File: config.mk
export PLATFORM = asap7
export DESIGN_NAME = item_select_arbiter
export DESIGN_NICKNAME = d
export VERILOG_FILES = /design/src/rtl/item_select_arbiter.sv
export SDC_FILE = /design/constraint.sdc
export NUM_CORES = 1
export LEC_CHECK = 0
export ABC_AREA = 1
export BUFFER_PORTS_ARGS = -buffer_cell BUFx2_ASAP7_75t_R
export CELL_PAD_IN_SITES_DETAIL_PLACEMENT = 1
export CELL_PAD_IN_SITES_GLOBAL_PLACEMENT = 2
export CORE_MARGIN = 1.2
export CORE_UTILIZATION = 29
export CORNER = BC
export CTS_CLUSTER_SIZE = 40
export DETAILED_ROUTE_END_ITERATION = 16
export GPL_TIMING_DRIVEN = 0
export PLACE_DENSITY_LB_ADDON = 0.05
export SYNTH_ARGS = -nofsm -noshare
export SYNTH_HDL_FRONTEND = slang
export SYNTH_SLANG_ARGS = --single-unit
File: constraint.sdc
# times in ps, capacitances in fF
create_clock -name clk -period 220 [get_ports clk]
set_input_delay 22 -clock clk [delete_from_list [all_inputs] [get_ports clk]]
set_output_delay 22 -clock clk [all_outputs]
set_load 1 [all_outputs]
File: src/rtl/item_select_arbiter.sv
// item_select_arbiter
//   Round-robin arbiter that lets NUM_REQ requesters share one item_selector.
//   One transaction is in flight at a time. The FSM walks
//   IDLE -> ISSUE -> WAIT_RDY -> WAIT_DROP -> IDLE.
//
//   Optional feature: define ITEM_SELECT_ARB_TIMEOUT_EN to add a WAIT_RDY
//   watchdog of TIMEOUT_CYCLES clocks. Without it timeout_err is tied low and
//   no counter exists.
//
// Ports
//   clk, rst               : clock (rising edge) and asynchronous active-high reset
//   req / req_item         : per-requester request (held until ack) and item slice
//   ack / ack_item         : one-hot completion pulse and the captured selected item
//   sel_item_select[_valid]: request towards the item_selector (valid is a 1-cycle pulse)
//   sel_selected_item      : response item from the item_selector
//   sel_selection_ready    : response strobe from the item_selector
//   busy                   : high whenever the FSM is not in IDLE
//   timeout_err            : 1-cycle pulse when the selector never answered
module item_select_arbiter #(
  parameter int ITEM_ADDR_WIDTH = 10,
  parameter int NUM_REQ         = 4,
  parameter int TIMEOUT_CYCLES  = 16
) (
  input  logic                               clk,
  input  logic                               rst,
  input  logic [NUM_REQ-1:0]                 req,
  input  logic [NUM_REQ*ITEM_ADDR_WIDTH-1:0] req_item,
  output logic [NUM_REQ-1:0]                 ack,
  output logic [ITEM_ADDR_WIDTH-1:0]         ack_item,
  output logic [ITEM_ADDR_WIDTH-1:0]         sel_item_select,
  output logic                               sel_item_select_valid,
  input  logic [ITEM_ADDR_WIDTH-1:0]         sel_selected_item,
  input  logic                               sel_selection_ready,
  output logic                               busy,
  output logic                               timeout_err
);

  localparam int             PTR_W     = $clog2(NUM_REQ);
  localparam logic [PTR_W:0] NUM_REQ_W = (PTR_W + 1)'(NUM_REQ);

  typedef enum logic [1:0] {
    IDLE      = 2'd0,
    ISSUE     = 2'd1,
    WAIT_RDY  = 2'd2,
    WAIT_DROP = 2'd3
  } state_t;

  state_t                     state_q, state_d;
  logic [PTR_W-1:0]           ptr_q, ptr_d;
  logic [PTR_W-1:0]           grant_q, grant_d;
  logic [ITEM_ADDR_WIDTH-1:0] item_q, item_d;
  logic [ITEM_ADDR_WIDTH-1:0] ack_item_q, ack_item_d;
  logic [NUM_REQ-1:0]         ack_q, ack_d;
  logic                       valid_q, valid_d;
  logic                       busy_q, busy_d;

`ifdef ITEM_SELECT_ARB_TIMEOUT_EN
  localparam int               CNT_W    = $clog2(TIMEOUT_CYCLES + 1);
  localparam logic [CNT_W-1:0] CNT_LAST = CNT_W'(TIMEOUT_CYCLES - 1);
  logic [CNT_W-1:0] cnt_q, cnt_d;
  logic             tmo_q, tmo_d;
`endif

  logic                       pick_found_s;
  logic [PTR_W-1:0]           pick_idx_s;
  logic [ITEM_ADDR_WIDTH-1:0] pick_item_s;
  logic [PTR_W:0]             sum_s, cand_s;
  logic [PTR_W:0]             grant_inc_s;
  logic [PTR_W-1:0]           ptr_adv_s;
  logic [NUM_REQ-1:0]         ack_onehot_s;

  // Round-robin pick: first asserted req at or after ptr, wrapping modulo NUM_REQ.
  always_comb begin
    pick_found_s = 1'b0;
    pick_idx_s   = '0;
    pick_item_s  = '0;
    sum_s        = '0;
    cand_s       = '0;
    for (int i = 0; i < NUM_REQ; i++) begin
      sum_s  = {1'b0, ptr_q} + (PTR_W + 1)'(i);
      cand_s = (sum_s >= NUM_REQ_W) ? (sum_s - NUM_REQ_W) : sum_s;
      if (!pick_found_s && req[cand_s[PTR_W-1:0]]) begin
        pick_found_s = 1'b1;
        pick_idx_s   = cand_s[PTR_W-1:0];
      end else begin
        pick_found_s = pick_found_s;
      end
    end
    // Constant-index mux keeps the item slice selection free of variable part-selects.
    for (int i = 0; i < NUM_REQ; i++) begin
      if (pick_idx_s == PTR_W'(i)) begin
        pick_item_s = req_item[i*ITEM_ADDR_WIDTH +: ITEM_ADDR_WIDTH];
      end else begin
        pick_item_s = pick_item_s;
      end
    end
  end

  // Pointer moves past the current grant only once the transaction has finished.
  assign grant_inc_s  = {1'b0, grant_q} + {{PTR_W{1'b0}}, 1'b1};
  assign ptr_adv_s    = (grant_inc_s >= NUM_REQ_W) ? '0 : grant_inc_s[PTR_W-1:0];
  assign ack_onehot_s = {{(NUM_REQ-1){1'b0}}, 1'b1} << grant_q;

  // Next-state and registered-output decode for the transaction FSM.
  always_comb begin
    state_d    = state_q;
    ptr_d      = ptr_q;
    grant_d    = grant_q;
    item_d     = item_q;
    ack_item_d = ack_item_q;
    ack_d      = '0;
    valid_d    = 1'b0;
`ifdef ITEM_SELECT_ARB_TIMEOUT_EN
    cnt_d      = cnt_q;
    tmo_d      = 1'b0;
`endif
    case (state_q)
      IDLE: begin
        // sel_selection_ready is deliberately not looked at here.
        if (pick_found_s) begin
          grant_d = pick_idx_s;
          item_d  = pick_item_s;
          valid_d = 1'b1;
          state_d = ISSUE;
        end else begin
          state_d = IDLE;
        end
      end
      ISSUE: begin
        state_d = WAIT_RDY;
`ifdef ITEM_SELECT_ARB_TIMEOUT_EN
        cnt_d   = '0;
`endif
      end
      WAIT_RDY: begin
        if (sel_selection_ready) begin
          ack_item_d = sel_selected_item;
          ack_d      = ack_onehot_s;
          ptr_d      = ptr_adv_s;
          state_d    = WAIT_DROP;
`ifdef ITEM_SELECT_ARB_TIMEOUT_EN
        end else if (cnt_q == CNT_LAST) begin
          tmo_d      = 1'b1;
          ack_item_d = '0;
          ptr_d      = ptr_adv_s;
          state_d    = WAIT_DROP;
        end else begin
          cnt_d      = cnt_q + {{(CNT_W-1){1'b0}}, 1'b1};
        end
`else
        end else begin
          state_d    = WAIT_RDY;
        end
`endif
      end
      WAIT_DROP: begin
        // A sticky ready must fall before another request may be issued.
        if (!sel_selection_ready) begin
          item_d  = '0;
          state_d = IDLE;
        end else begin
          state_d = WAIT_DROP;
        end
      end
      default: begin
        item_d  = '0;
        state_d = IDLE;
      end
    endcase
    busy_d = (state_d != IDLE);
  end

  // State and output registers; reset aborts any transaction without an ack.
  always_ff @(posedge clk or posedge rst) begin
    if (rst) begin
      state_q    <= IDLE;
      ptr_q      <= '0;
      grant_q    <= '0;
      item_q     <= '0;
      ack_item_q <= '0;
      ack_q      <= '0;
      valid_q    <= 1'b0;
      busy_q     <= 1'b0;
`ifdef ITEM_SELECT_ARB_TIMEOUT_EN
      cnt_q      <= '0;
      tmo_q      <= 1'b0;
`endif
    end else begin
      state_q    <= state_d;
      ptr_q      <= ptr_d;
      grant_q    <= grant_d;
      item_q     <= item_d;
      ack_item_q <= ack_item_d;
      ack_q      <= ack_d;
      valid_q    <= valid_d;
      busy_q     <= busy_d;
`ifdef ITEM_SELECT_ARB_TIMEOUT_EN
      cnt_q      <= cnt_d;
      tmo_q      <= tmo_d;
`endif
    end
  end

  assign ack                   = ack_q;
  assign ack_item              = ack_item_q;
  assign sel_item_select       = item_q;
  assign sel_item_select_valid = valid_q;
  assign busy                  = busy_q;
`ifdef ITEM_SELECT_ARB_TIMEOUT_EN
  assign timeout_err           = tmo_q;
`else
  assign timeout_err           = 1'b0;
`endif

endmodule
After elaboration in Yosys (flattened, before gate mapping)
Index checks and enable logic that the tools add are counted.

cells by class
  add/subtract/negate cells = 8
  magnitude comparators = 9
  eq/ne operators = 8
  shift operators = 1
  muxes and demuxes = 36
  reduce and logical (&&, ||, !) cells = 13

operator list
  cell                                                                                  number
  10-bit 2-to-1 mux                                                                     6
  2-bit 2-to-1 mux                                                                      10
  10-bit one-hot mux with 2 select lines                                                1
  3-bit greater-or-equal comparator (second input constant)                             4
  2-bit by 3-bit < comparator with 1-bit output (second input constant)                 4
  1-bit 2-to-1 mux                                                                      12
  1-bit binary-select mux with 2-bit select                                             4
  2-bit equality test (second input constant)                                           4
  4-bit 2-to-1 mux                                                                      2
  2-bit one-hot mux with 4 select lines                                                 1
  2-bit by 1-bit subtractor with 2-bit output (second input constant)                   4
  2-bit by 1-bit adder with 3-bit output (second input constant)                        2
  2-bit by 2-bit adder with 3-bit output (second input constant)                        2
  2-bit by 1-bit equality test with 1-bit output (second input constant)                2
  2-bit zero test                                                                       2
  2-bit inequality test (second input constant)                                         2
  2-bit AND reduction                                                                   2
  2-bit nonzero test                                                                    2
  1-bit by 2-bit left shift with 4-bit output (first input constant)                    1
  2-bit by 3-bit greater-or-equal comparator with 1-bit output (second input constant)  1
  1-bit logical AND                                                                     3
  1-bit zero test                                                                       3
  3-bit AND reduction                                                                   1

word-level totals
  flip-flop bits (word level) = 32
  bits of input ports = 57
  output and inout port bits = 27
  word-level logic and storage cells = 83

Depth between registers and ports, before layout
Gate-level depths: netlist of run 1.

  depth after elaboration = 21
  depth in mapped cells = 14
  mapped depth without buffers = 11

Worst setup path before layout of run 1
OpenSTA, ideal clock, no wires.

  kind = reg-to-reg
  start point = register ptr_q[0]
  end point = register item_q[9] (netlist: sel_item_select[9])
  library setup time = 14.9 ps
  arrival time = 227.0 ps
  required time = 205.1 ps
  path slack = -22.0 ps
  cell stages (with the launch flop) = 14
  path buffers = 3
  period minus slack after synthesis = 242.0 ps
  path through = DFFASRHQNx1 BUFx6f XOR2x2 INVx3 NAND2x2 NAND2x2 NAND2x2 INVx1 OAI21x1 BUFx6f BUFx12f AND3x1 OAI21x1 NAND2x2

on the way
  longest elaborated chain between the ends = 21
  elaborated cells on any way between the ends = 49
  classes of those cells = 7 x add/sub; 4 x order compare; 4 x eq/ne; 26 x mux; 8 x reduce/logical

ends and longest elaborated chain
  item                                                                             RTL line  source
  start: declaration                                                               49        logic [PTR_W-1:0] ptr_q, ptr_d;
  start signal: assignment                                                         190       ptr_q <= ptr_d;
  branches (longest 21 deep; another with 2-bit by 1-bit adder with 3-bit output)  n/a
  end signal: assignment                                                           192       item_q <= item_d;
  end: declaration                                                                 51        logic [ITEM_ADDR_WIDTH-1:0] item_q, item_d;

Several ways; the timed one is not identified. The select of a mux whose other input is x is not followed.
A chain may end at the register's enable or synchronous reset.

Worst setup path in the final report of run 1
Ends and elaborated chain as after synthesis.

==> impl_metrics.ini, run 1 <==
[outcome]
status = finished, violations left
violations = negative setup slack

[sta]
setup_viol = 12
setup_tns_ps = -246.1
max_freq_ghz = 4.064
rsz0062_at_grt = true
fin_crit_sh_pct = 111.8
drv_slew = 0
min_period_ps = 246.0
finClkSkew_ps = 2.206
hold_viol_final = 0
slew_headroom_pct = 33.32
worst_slack_ps = -26.04
worst_pin_slew_ps = 213.4

[finish]
diodes = 0
layout_commonest_cell = BUFx2
layout_common_cells = BUFx2, NAND2x1, INVx1, DFFASRHQNx1, TIEHIx1
area_delta_synth_final_pct = 42.00
multi_input_area_sq_um = 19.58
regArea_sq_um = 12.13
fillers = 806
fin_nets = 483
drive_above_1_share_pct = 38.41
stdcell_area_sq_um = 49.59

[global_routing]
top_usage_layer = M2
groute.usage.overall_pct = 5.924
overflow = 0
use_m4_pct = 3.666
use_m3_pct = 10.82
grt_use_m2_pct = 12.71
grt_first_pass_wirelength_um = 1369
grt_pass1_vias = 2861
grt_max_degree = 33

[critical_path]
cp_common_cell = NAND2x2
startpoint_type = register
cp.required_ps = 248
cp-end-kind = register
reg2reg_depth = 13
critPathKind = reg2reg
slowest_delay_ps = 43
crit_fanout = 10
path_cells = BUFx6f, XOR2x2, INVx3, NAND2x2, NAND2x2, NAND2x2, INVx2, OAI21x1, BUFx6f, BUFx12f, AND3x1, OAI21x1, NAND2x2
crit_arrival_ps = 275
crit_path_top_delay_cell = DFFASRHQNx1

[logic_synthesis]
syn_area_sq_um = 34.92
synth_comb_area_leader = simple AND/OR/NAND/NOR gates
synth_cells = 273
ys_ff_latch = 32
synth_seq_area_share_pct = 34.74
synthXorXnorAreaFrac_pct = 0.4593
syn_area_per_cell_sq_um = 0.1279
synth_warnings = 1
synthAdderAreaFrac_pct = 0
synth-simple-area-share_pct = 38.58
ys_types = 25
synth-compound-area-share_pct = 15.45

[place]
place_hpwl_um = 647.2
portBuffers = 82
place.gp.congestion = 0.5168
place_area_sq_um = 44.67

[die]
io_pins = 84
die_w_um = 13.37
initial_core_util_pct = 29.64
dieArea_sq_um = 178.8
rows = 40
die_h_um = 13.37
core_sq_um = 117.8

[clock_tree]
cts.sinks = 32
clk_path_buf_depth = 2
cts_tree = done
cts_inserted_buffers = 5
clk_latency_ps = 41
cts.clk_slew.worst_paths_ps = 16
clockRootBuffer = BUFx4
cts_max_level = 2

[route]
first_iter_violations = 54
vias = 2726
first_pass_iters = 2
vias_per_cell = 5.377
drc = 0
routedWlPerCell_um = 1.688
drtAntennaViolNets = 0
wl_um = 856

[min_path]
whs_path_depth = 3
hold_path.class = in2reg

[pwr]
ir_worst_vdd_v = 0.01526
power.density_nw_per_um2 = 47750
p_leak_nw = 26.67

[run]
max_cap_violations = 0
==> synthesized netlist by cell type (all sizes together) <==
master     number  area, sq um
AOI21          17        1.983
NAND2          73        6.736
BUF            15        1.750
DFFASRHQN      32        12.13
NAND3          20        3.208
TIELO           1      0.04374
AND2            5       0.4374
XOR2            1       0.1604
OAI21          16        1.866
NOR2           22        1.983
AO221           1       0.1458
NOR3            2       0.3208
AND3            8       0.6998
AO21           16        1.400
INV            42        1.925
TIEHI           1      0.04374
OR3             1      0.08748
==> per-layer routing <==
metal	wire length, um	vias to the layer above
M4	91	42
M7	0	-
M5	38	2
M3	383	125
M1	-	1114
M2	343	1443
M6	0	0
==> cells by family after synthesis <==
family	after synthesis
XOR/XNOR	1
other	2
AND/OR/NAND/NOR	131
flip-flops	32
AO/OA/AOI/OAI	50
buffers and inverters	57
==> repair_timing <==
item / in CTS / in global routing
hold endpoints to repair: 11 / 0
hold buffers: 11 / 0
endpoints found under the setup margin: 15 / 14
setup buffers: 11 / 7
resized for setup: 26 / 6
pin swaps: 3 / 21
gates cloned: 3 / 2
==> registers in the layout, summed over array words and instances, names as in the netlist <==
register / cells
ack_item: 10
sel_item_select: 10
ack: 4
grant_q: 2
ptr_q: 2
state_q: 2
busy: 1
sel_item_select_valid: 1
==> path summary, 6_finish.rpt <==
| check | to | slack (ps) | startpoint |
|---|---|---|---|
| min in group asynchronous | ack_item[1] | 34 | rst |
| max in group asynchronous | ptr_q[1] | 153 | rst |
| worst max-delay path | sel_item_select[9] | -26 | ptr_q[0] |
| worst min-delay path | ack_item[9] | 4 | sel_selected_item[9] |
| worst min register to register | grant_q[1] | 46 | grant_q[1] |
| worst max register to register | sel_item_select[9] | -26 | ptr_q[0] |
==> final cells by class <==
class                           instances  share of cell area (%)
Clock inverter                          1                  0.1470
Sequential cell                        32                   24.46
Tie cell                               33                   2.911
Clock buffer                            7                   1.647
Multi-Input combinational cell        182                   39.49
Tap cell                               80                   4.704
Buffer                                 14                   3.999
Inverter                               42                   4.028
Timing Repair Buffer                  116                   18.61
==> metrics by stage <==
| step | std cells | hold slack, ps | util (%) | worst slack (ps) | total power [mW] |
|---|---|---|---|---|---|
| 4_1_cts | 498 | 3.137 | 41.14 | -25.64 | 2.312 |
| 5_1_grt | 507 | 1.999 | 42.09 | -36.53 | 2.480 |
| 3_5_place_dp | 466 | 37.11 | 37.92 | -38.01 | 1.885 |
| 6_report | 507 | 3.794 | 42.09 | -26.04 | 2.368 |
| 3_3_place_gp | 466 | 37.01 | 37.92 | -38.16 | 1.880 |
| 2_1_floorplan | 304 | 24.33 | - | -18.30 | 1.650 |
==> report_power, final <==
| group | leakage (nW) | switching (mW) | total, mW | internal, mW |
|---|---|---|---|---|
| Combinational | 22.4 | 1.01 | 1.81 | 0.801 |
| Sequential | 3.57 | 0.0543 | 0.380 | 0.325 |
| Clock | 0.701 | 0.0807 | 0.174 | 0.0930 |
==> worst max-delay path: cells and delay by family (launching register included) <==
kind            cells  cell delay (ps)
xor+xnor            1               33
buf+inv             5               67
flops               1               43
simple gates        5               64
compound gates      2               20
Note: power is estimated with default switching activity, not from simulation.
==> run 2, diff against run 1 <==
Settings changed: CELL_PAD_IN_SITES_GLOBAL_PLACEMENT 2 to 1, CORE_UTILIZATION 29 to 36.
Clock period 220 ps to 210 ps, I/O delays scaled along.
==> run 2 against run 1 <==
- the flow still finishes with violations (negative setup slack)
- first-iteration DRC count is 33% lower
- register-to-register slack got worse by 11 ps
- final area down 1.9%
- clock skew is 0.96 ps higher
- maximum frequency fell by 0.40%
- via count down 0.77%
- global-route usage rose by 1.1 points
- die area shrank 16%
- critical path depth unchanged
- wire length down 4.3%
- critical endpoint unchanged
==> impl_metrics.ini, run 2 (synthesis results as in run 1) <==
[pwr]
ir_worst_vdd_v = 0.01236
power.density_nw_per_um2 = 49620
p_leak_nw = 26.08

[route]
m2_length_um = 330
vias = 2705
dr_wl_m4_um = 63
drc = 0
routedWlPerCell_um = 1.655
drtAntennaViolNets = 0
first_iter_violations = 36
vias_per_cell = 5.465
wl_um = 819
wl_m3_um = 368
first_pass_iters = 2

[outcome]
violations = negative setup slack
status = finished, violations left

[critical_path]
slowest_delay_ps = 45
cp-end-kind = register
cp.required_ps = 235
r2r-start = ptr_q[0]
path_cells = BUFx6f, XOR2x2, INVx3, NAND2x2, NAND2x2, NAND2x2, INVx2, OAI21x1, BUFx6f, BUFx12f, AND3x1, OAI21x1, NAND2x2
startpoint_type = register
critPathKind = reg2reg
reg2reg_depth = 13
cp_num_buf_inv = 5
worst-path-stages = 13
cp_common_cell = NAND2x2
worst-r2r-setup-slack_ps = -37
path_delay_family = buffers and inverters
r2r-end = sel_item_select[9]
crit_path_top_delay_cell = DFFASRHQNx1
crit_arrival_ps = 272
crit_fanout = 10

[global_routing]
grt_first_pass_wirelength_um = 1353
overflow = 0
grt_max_degree = 33
grt_pass1_vias = 2877
groute.usage.overall_pct = 6.992

[min_path]
holdPathEnd = ack_item[0]
hold_path.class = in2reg
whs_path_depth = 3
hold_start = sel_selected_item[0]

[finish]
multi_input_area_sq_um = 19.33
fin_nets = 481
fillers = 689
regArea_sq_um = 12.13
layout_commonest_cell = BUFx2
fin_util_pct = 52.64
layout_common_cells = BUFx2, NAND2x1, INVx1, DFFASRHQNx1, TIEHIx1
drive_above_1_share_pct = 36.94
area_delta_synth_final_pct = 39.25
diodes = 0

[die]
die_h_um = 12.25
die_w_um = 12.25
io_pins = 84
rows = 35
initial_core_util_pct = 37.81
dieArea_sq_um = 150.0
core_sq_um = 92.36

[place]
place.gp.congestion = 0.5018
dpl_worst_slack_ps = -42.31
portBuffers = 82
place_hpwl_um = 615.9

[sta]
fin_crit_sh_pct = 117.6
max_freq_ghz = 4.048
setup_viol = 12
hold_viol_final = 0
rsz0062_at_grt = true
min_period_ps = 247.0
drv_slew = 0
finClkSkew_ps = 3.168
worst_slack_ps = -37.03
slew_headroom_pct = 37.14
worst_pin_slew_ps = 201.2

[clock_tree]
cts_max_level = 2
cts_tree = done
cts.clk_slew.worst_paths_ps = 23
cts_inserted_buffers = 5
clk_latency_ps = 37
clockRootBuffer = BUFx2
cts.sinks = 32
clk_path_buf_depth = 2

[run]
max_cap_violations = 0
[run 2: cell count changes in the layout (fill, tap and decap cells not counted)]
| cell | delta |
|---|---|
| AO21x1 | +1 |
| AO21x2 | -1 |
| BUFx2 | +5 |
| BUFx4 | -5 |
| BUFx4f | -1 |
| BUFx6f | -1 |
| INVx3 | +1 |
| INVx4 | -1 |
| NAND2x1 | +2 |
| NAND2x2 | -2 |
| NOR2x1 | +2 |
| NOR2x2 | -2 |
[run 2: area by class of cell]
class / count / area share [%]
plain buffers: 15 / 4.258
clock buffers: 7 / 1.379
clock inverters: 1 / 0.1499
inverters: 42 / 4.078
multi-input cells: 182 / 39.76
flip-flops and latches: 32 / 24.95
well taps: 70 / 4.198
tie cells: 33 / 2.969
repair buffers: 113 / 18.26
[run 2: per-stage QoR]
stage,cells,total power [mW],hold slack [ps],instance area [sq um],setup TNS [ps]
after detailed placement,456,1.984,36.33,44.51,-463.6
final,495,2.413,5.866,48.62,-377.4
after global placement,456,1.973,36.13,44.51,-458.2
after CTS,493,2.405,4.702,48.29,-382.2
after global routing,495,2.522,3.625,48.62,-487.3
after floorplan,304,1.744,23.31,36.49,-257.7
[run 2: metal layers]
layer / vias up / GRT usage (%) / part of all wire, %
M3: 124 / 12.99 / 45
M6: 0 / 0 / 0
M5: 0 / 3.455 / 7.0
M7: - / 0 / 0
M1: 1110 / - / -
M2: 1427 / 15.45 / 40
M4: 44 / 2.501 / 7.7
[run 2: how the worst max path moves through the flow]
stage	startpoint	endpoint	slack, ps
after global placement	ptr_q[0]	sel_item_select[9]	-43
after CTS	ptr_q[0]	sel_item_select[6]	-35
after floorplan	ptr_q[0]	sel_item_select[9]	-28
after detailed placement	ptr_q[0]	sel_item_select[9]	-42
after global routing	ptr_q[0]	sel_item_select[9]	-44
final	ptr_q[0]	sel_item_select[9]	-37
[run 2: worst min-delay path, stage by stage]
cell and delay [ps]:
BUFx2 10, BUFx2 12, AO21x1 14
[run 2: repair_timing]
action                     CTS  global route
hold buffers                11             0
pin swaps                   13            11
cloned                       5             0
resized for setup           21             4
hold endpoints to repair    11             0
setup buffers               13             2
setup endpoints to repair   15            14
[run 2: report_power, final]
| group | switching [mW] | internal, mW | total, mW |
|---|---|---|---|
| sequential | 0.0570 | 0.340 | 0.397 |
| combinational | 1.05 | 0.816 | 1.86 |
| clock | 0.0812 | 0.0727 | 0.154 |
==> run 3, diff against run 2 <==
--- a/config.mk
+++ b/config.mk
@@ -10,4 +10,5 @@
 export CELL_PAD_IN_SITES_DETAIL_PLACEMENT = 1
 export CELL_PAD_IN_SITES_GLOBAL_PLACEMENT = 1
+export CORE_ASPECT_RATIO = 1.25
 export CORE_MARGIN = 1.2
 export CORE_UTILIZATION = 36
@@ -17,4 +18,5 @@
 export GPL_TIMING_DRIVEN = 0
 export PLACE_DENSITY_LB_ADDON = 0.05
+export REMOVE_ABC_BUFFERS = 1
 export SYNTH_ARGS = -nofsm -noshare
 export SYNTH_HDL_FRONTEND = slang
==> constraint.sdc (replaced) <==
# times in ps, capacitances in fF
create_clock -name clk -period 210 [get_ports clk]
set_input_delay 42 -clock clk [delete_from_list [all_inputs] [get_ports clk]]
set_output_delay 42 -clock clk [all_outputs]
set_load 1 [all_outputs]
==> run 3 against run 2 <==
- the run still ends with negative setup slack unresolved
- final cell count decreased by 0.20%
- global-route usage fell by 0.54 points
- power is 4.6% higher
- via count decreased by 2.8%
- utilization down 0.56 points
- first-iteration DRC count fell by 53%
==> impl_metrics.ini, run 3 (synthesis results as in run 1) <==
[finish]
layout_commonest_cell = BUFx2
diodes = 0
final_cell_count_no_fill = 494
layout_common_cells = BUFx2, NAND2x1, INVx1, DFFASRHQNx1, TIEHIx1
multi_input_area_sq_um = 20.32
fin_nets = 471
regArea_sq_um = 12.13
area_delta_synth_final_pct = 40.92
drive_above_1_share_pct = 37.68
fillers = 701

[die]
die_h_um = 13.41
core_sq_um = 94.48
initial_core_util_pct = 36.96
dieArea_sq_um = 150.3
rows = 40
die_w_um = 11.21
io_pins = 84

[route]
m2_length_um = 289
wl_m3_um = 368
vias = 2628
wl_um = 779
drtAntennaViolNets = 0
vias_per_cell = 5.320
routedWlPerCell_um = 1.577
dr_wl_m4_um = 75
first_pass_iters = 4
drc = 0
first_iter_violations = 17

[clock_tree]
hold_buffers = 0
cts_max_level = 2
clk_path_buf_depth = 2
clk_latency_ps = 40
cts.clk_slew.worst_paths_ps = 14
cts_inserted_buffers = 5
clockRootBuffer = BUFx4
cts.sinks = 32
cts_tree = done

[sta]
min_period_ps = 251.0
setup_viol = 12
worst_slack_ps = -41.00
max_freq_ghz = 3.984
rsz0062_at_grt = true
fin_crit_sh_pct = 119.5
slew_headroom_pct = 38.59
drv_slew = 0
worst_pin_slew_ps = 196.5
hold_viol_final = 0
finClkSkew_ps = 1.895

[pwr]
power.density_nw_per_um2 = 51290
ir_worst_vdd_v = 0.01281
p_leak_nw = 26.54

[critical_path]
critPathKind = reg2reg
startpoint_type = register
cp-end-kind = register
crit_fanout = 5
cp.required_ps = 237
crit_arrival_ps = 278

[global_routing]
grt_pass1_vias = 2646
grt_first_pass_wirelength_um = 1235
overflow = 0
groute.usage.overall_pct = 6.447
grt_max_degree = 33

[place]
dpl.cell_count = 452
portBuffers = 82
place.gp.congestion = 0.5285
dpl_worst_slack_ps = -195.0
place_hpwl_um = 549.6

[min_path]
hold_path.class = in2reg

[outcome]
status = finished, violations left
violations = negative setup slack

[run]
max_cap_violations = 0
==> run 3: worst paths after layout <==
kind                                      startpoint                 end  slack (ps)  cells after the start
worst min register to register            grant_q[1]          grant_q[1]          45                      1
min in group asynchronous                        rst  sel_item_select[5]          48                      2
worst min-delay path            sel_selected_item[1]         ack_item[1]          14                      2
worst max-delay path                        ptr_q[0]  sel_item_select[2]         -41                     14
worst max register to register              ptr_q[0]  sel_item_select[2]         -41                     14
max in group asynchronous                        rst            ptr_q[1]         130                      2
==> run 3: power breakdown <==
group	internal (mW)	leakage, nW	switching [mW]
combinational	0.862	22.3	1.09
clock	0.0994	0.685	0.0737
sequential	0.341	3.57	0.0568
total	1.30	26.5	1.22
==> run 3: final cells by class <==
cell class	instances	area share, %
timing repair buffer	117	20.56
multi-input combinational	183	41.30
tie	33	2.933
clock buffer	7	1.748
inverter	42	4.059
sequential	32	24.65
tap	80	4.741
==> run 3: timing repair <==
action                                  in CTS  in global routing
gates resized for setup                     24                 10
setup buffers                               21                  9
gates cloned                                 3                  2
pin swaps                                   12                 22
endpoints found under the setup margin      16                 14
==> run 3: worst max-delay path: stages (launching register included) <==
cell         delay, ps
DFFASRHQNx1         43
BUFx6f              18
BUFx12f             14
BUFx12f             13
AND2x4              14
OAI21x1              9
NAND2x2             16
BUFx3               16
OAI21x1              7
OAI21x1             21
BUFx3               24
NAND3x1              9
NAND2x1             10
OAI21x1              9
NAND2x1              9
==> run 3: metrics by stage <==
step                utilization [%]  total power [mW]  TNS (ps)  hold slack (ps)  cell area, sq um
global placement              45.34             1.726     -2317            45.34             42.84
CTS                           50.35             2.398    -398.2            12.77             47.57
finish                        52.08             2.524    -433.9            13.83             49.21
detailed placement            45.59             1.763     -2284            45.34             43.07
global route                  52.08             2.634    -542.9            11.49             49.21
floorplan                         -             1.551     -1891            42.76             34.53
==> run 3: routing by layer <==
| layer | vias to the layer above | part of all wire [%] | track usage [%] |
|---|---|---|---|
| M7 | - | 0 | 0 |
| M6 | 0 | 0 | 0 |
| M5 | 0 | 5.9 | 2.559 |
| M4 | 43 | 9.6 | 3.139 |
| M3 | 115 | 47 | 13.03 |
| M2 | 1382 | 37 | 12.88 |
| M1 | 1088 | - | - |
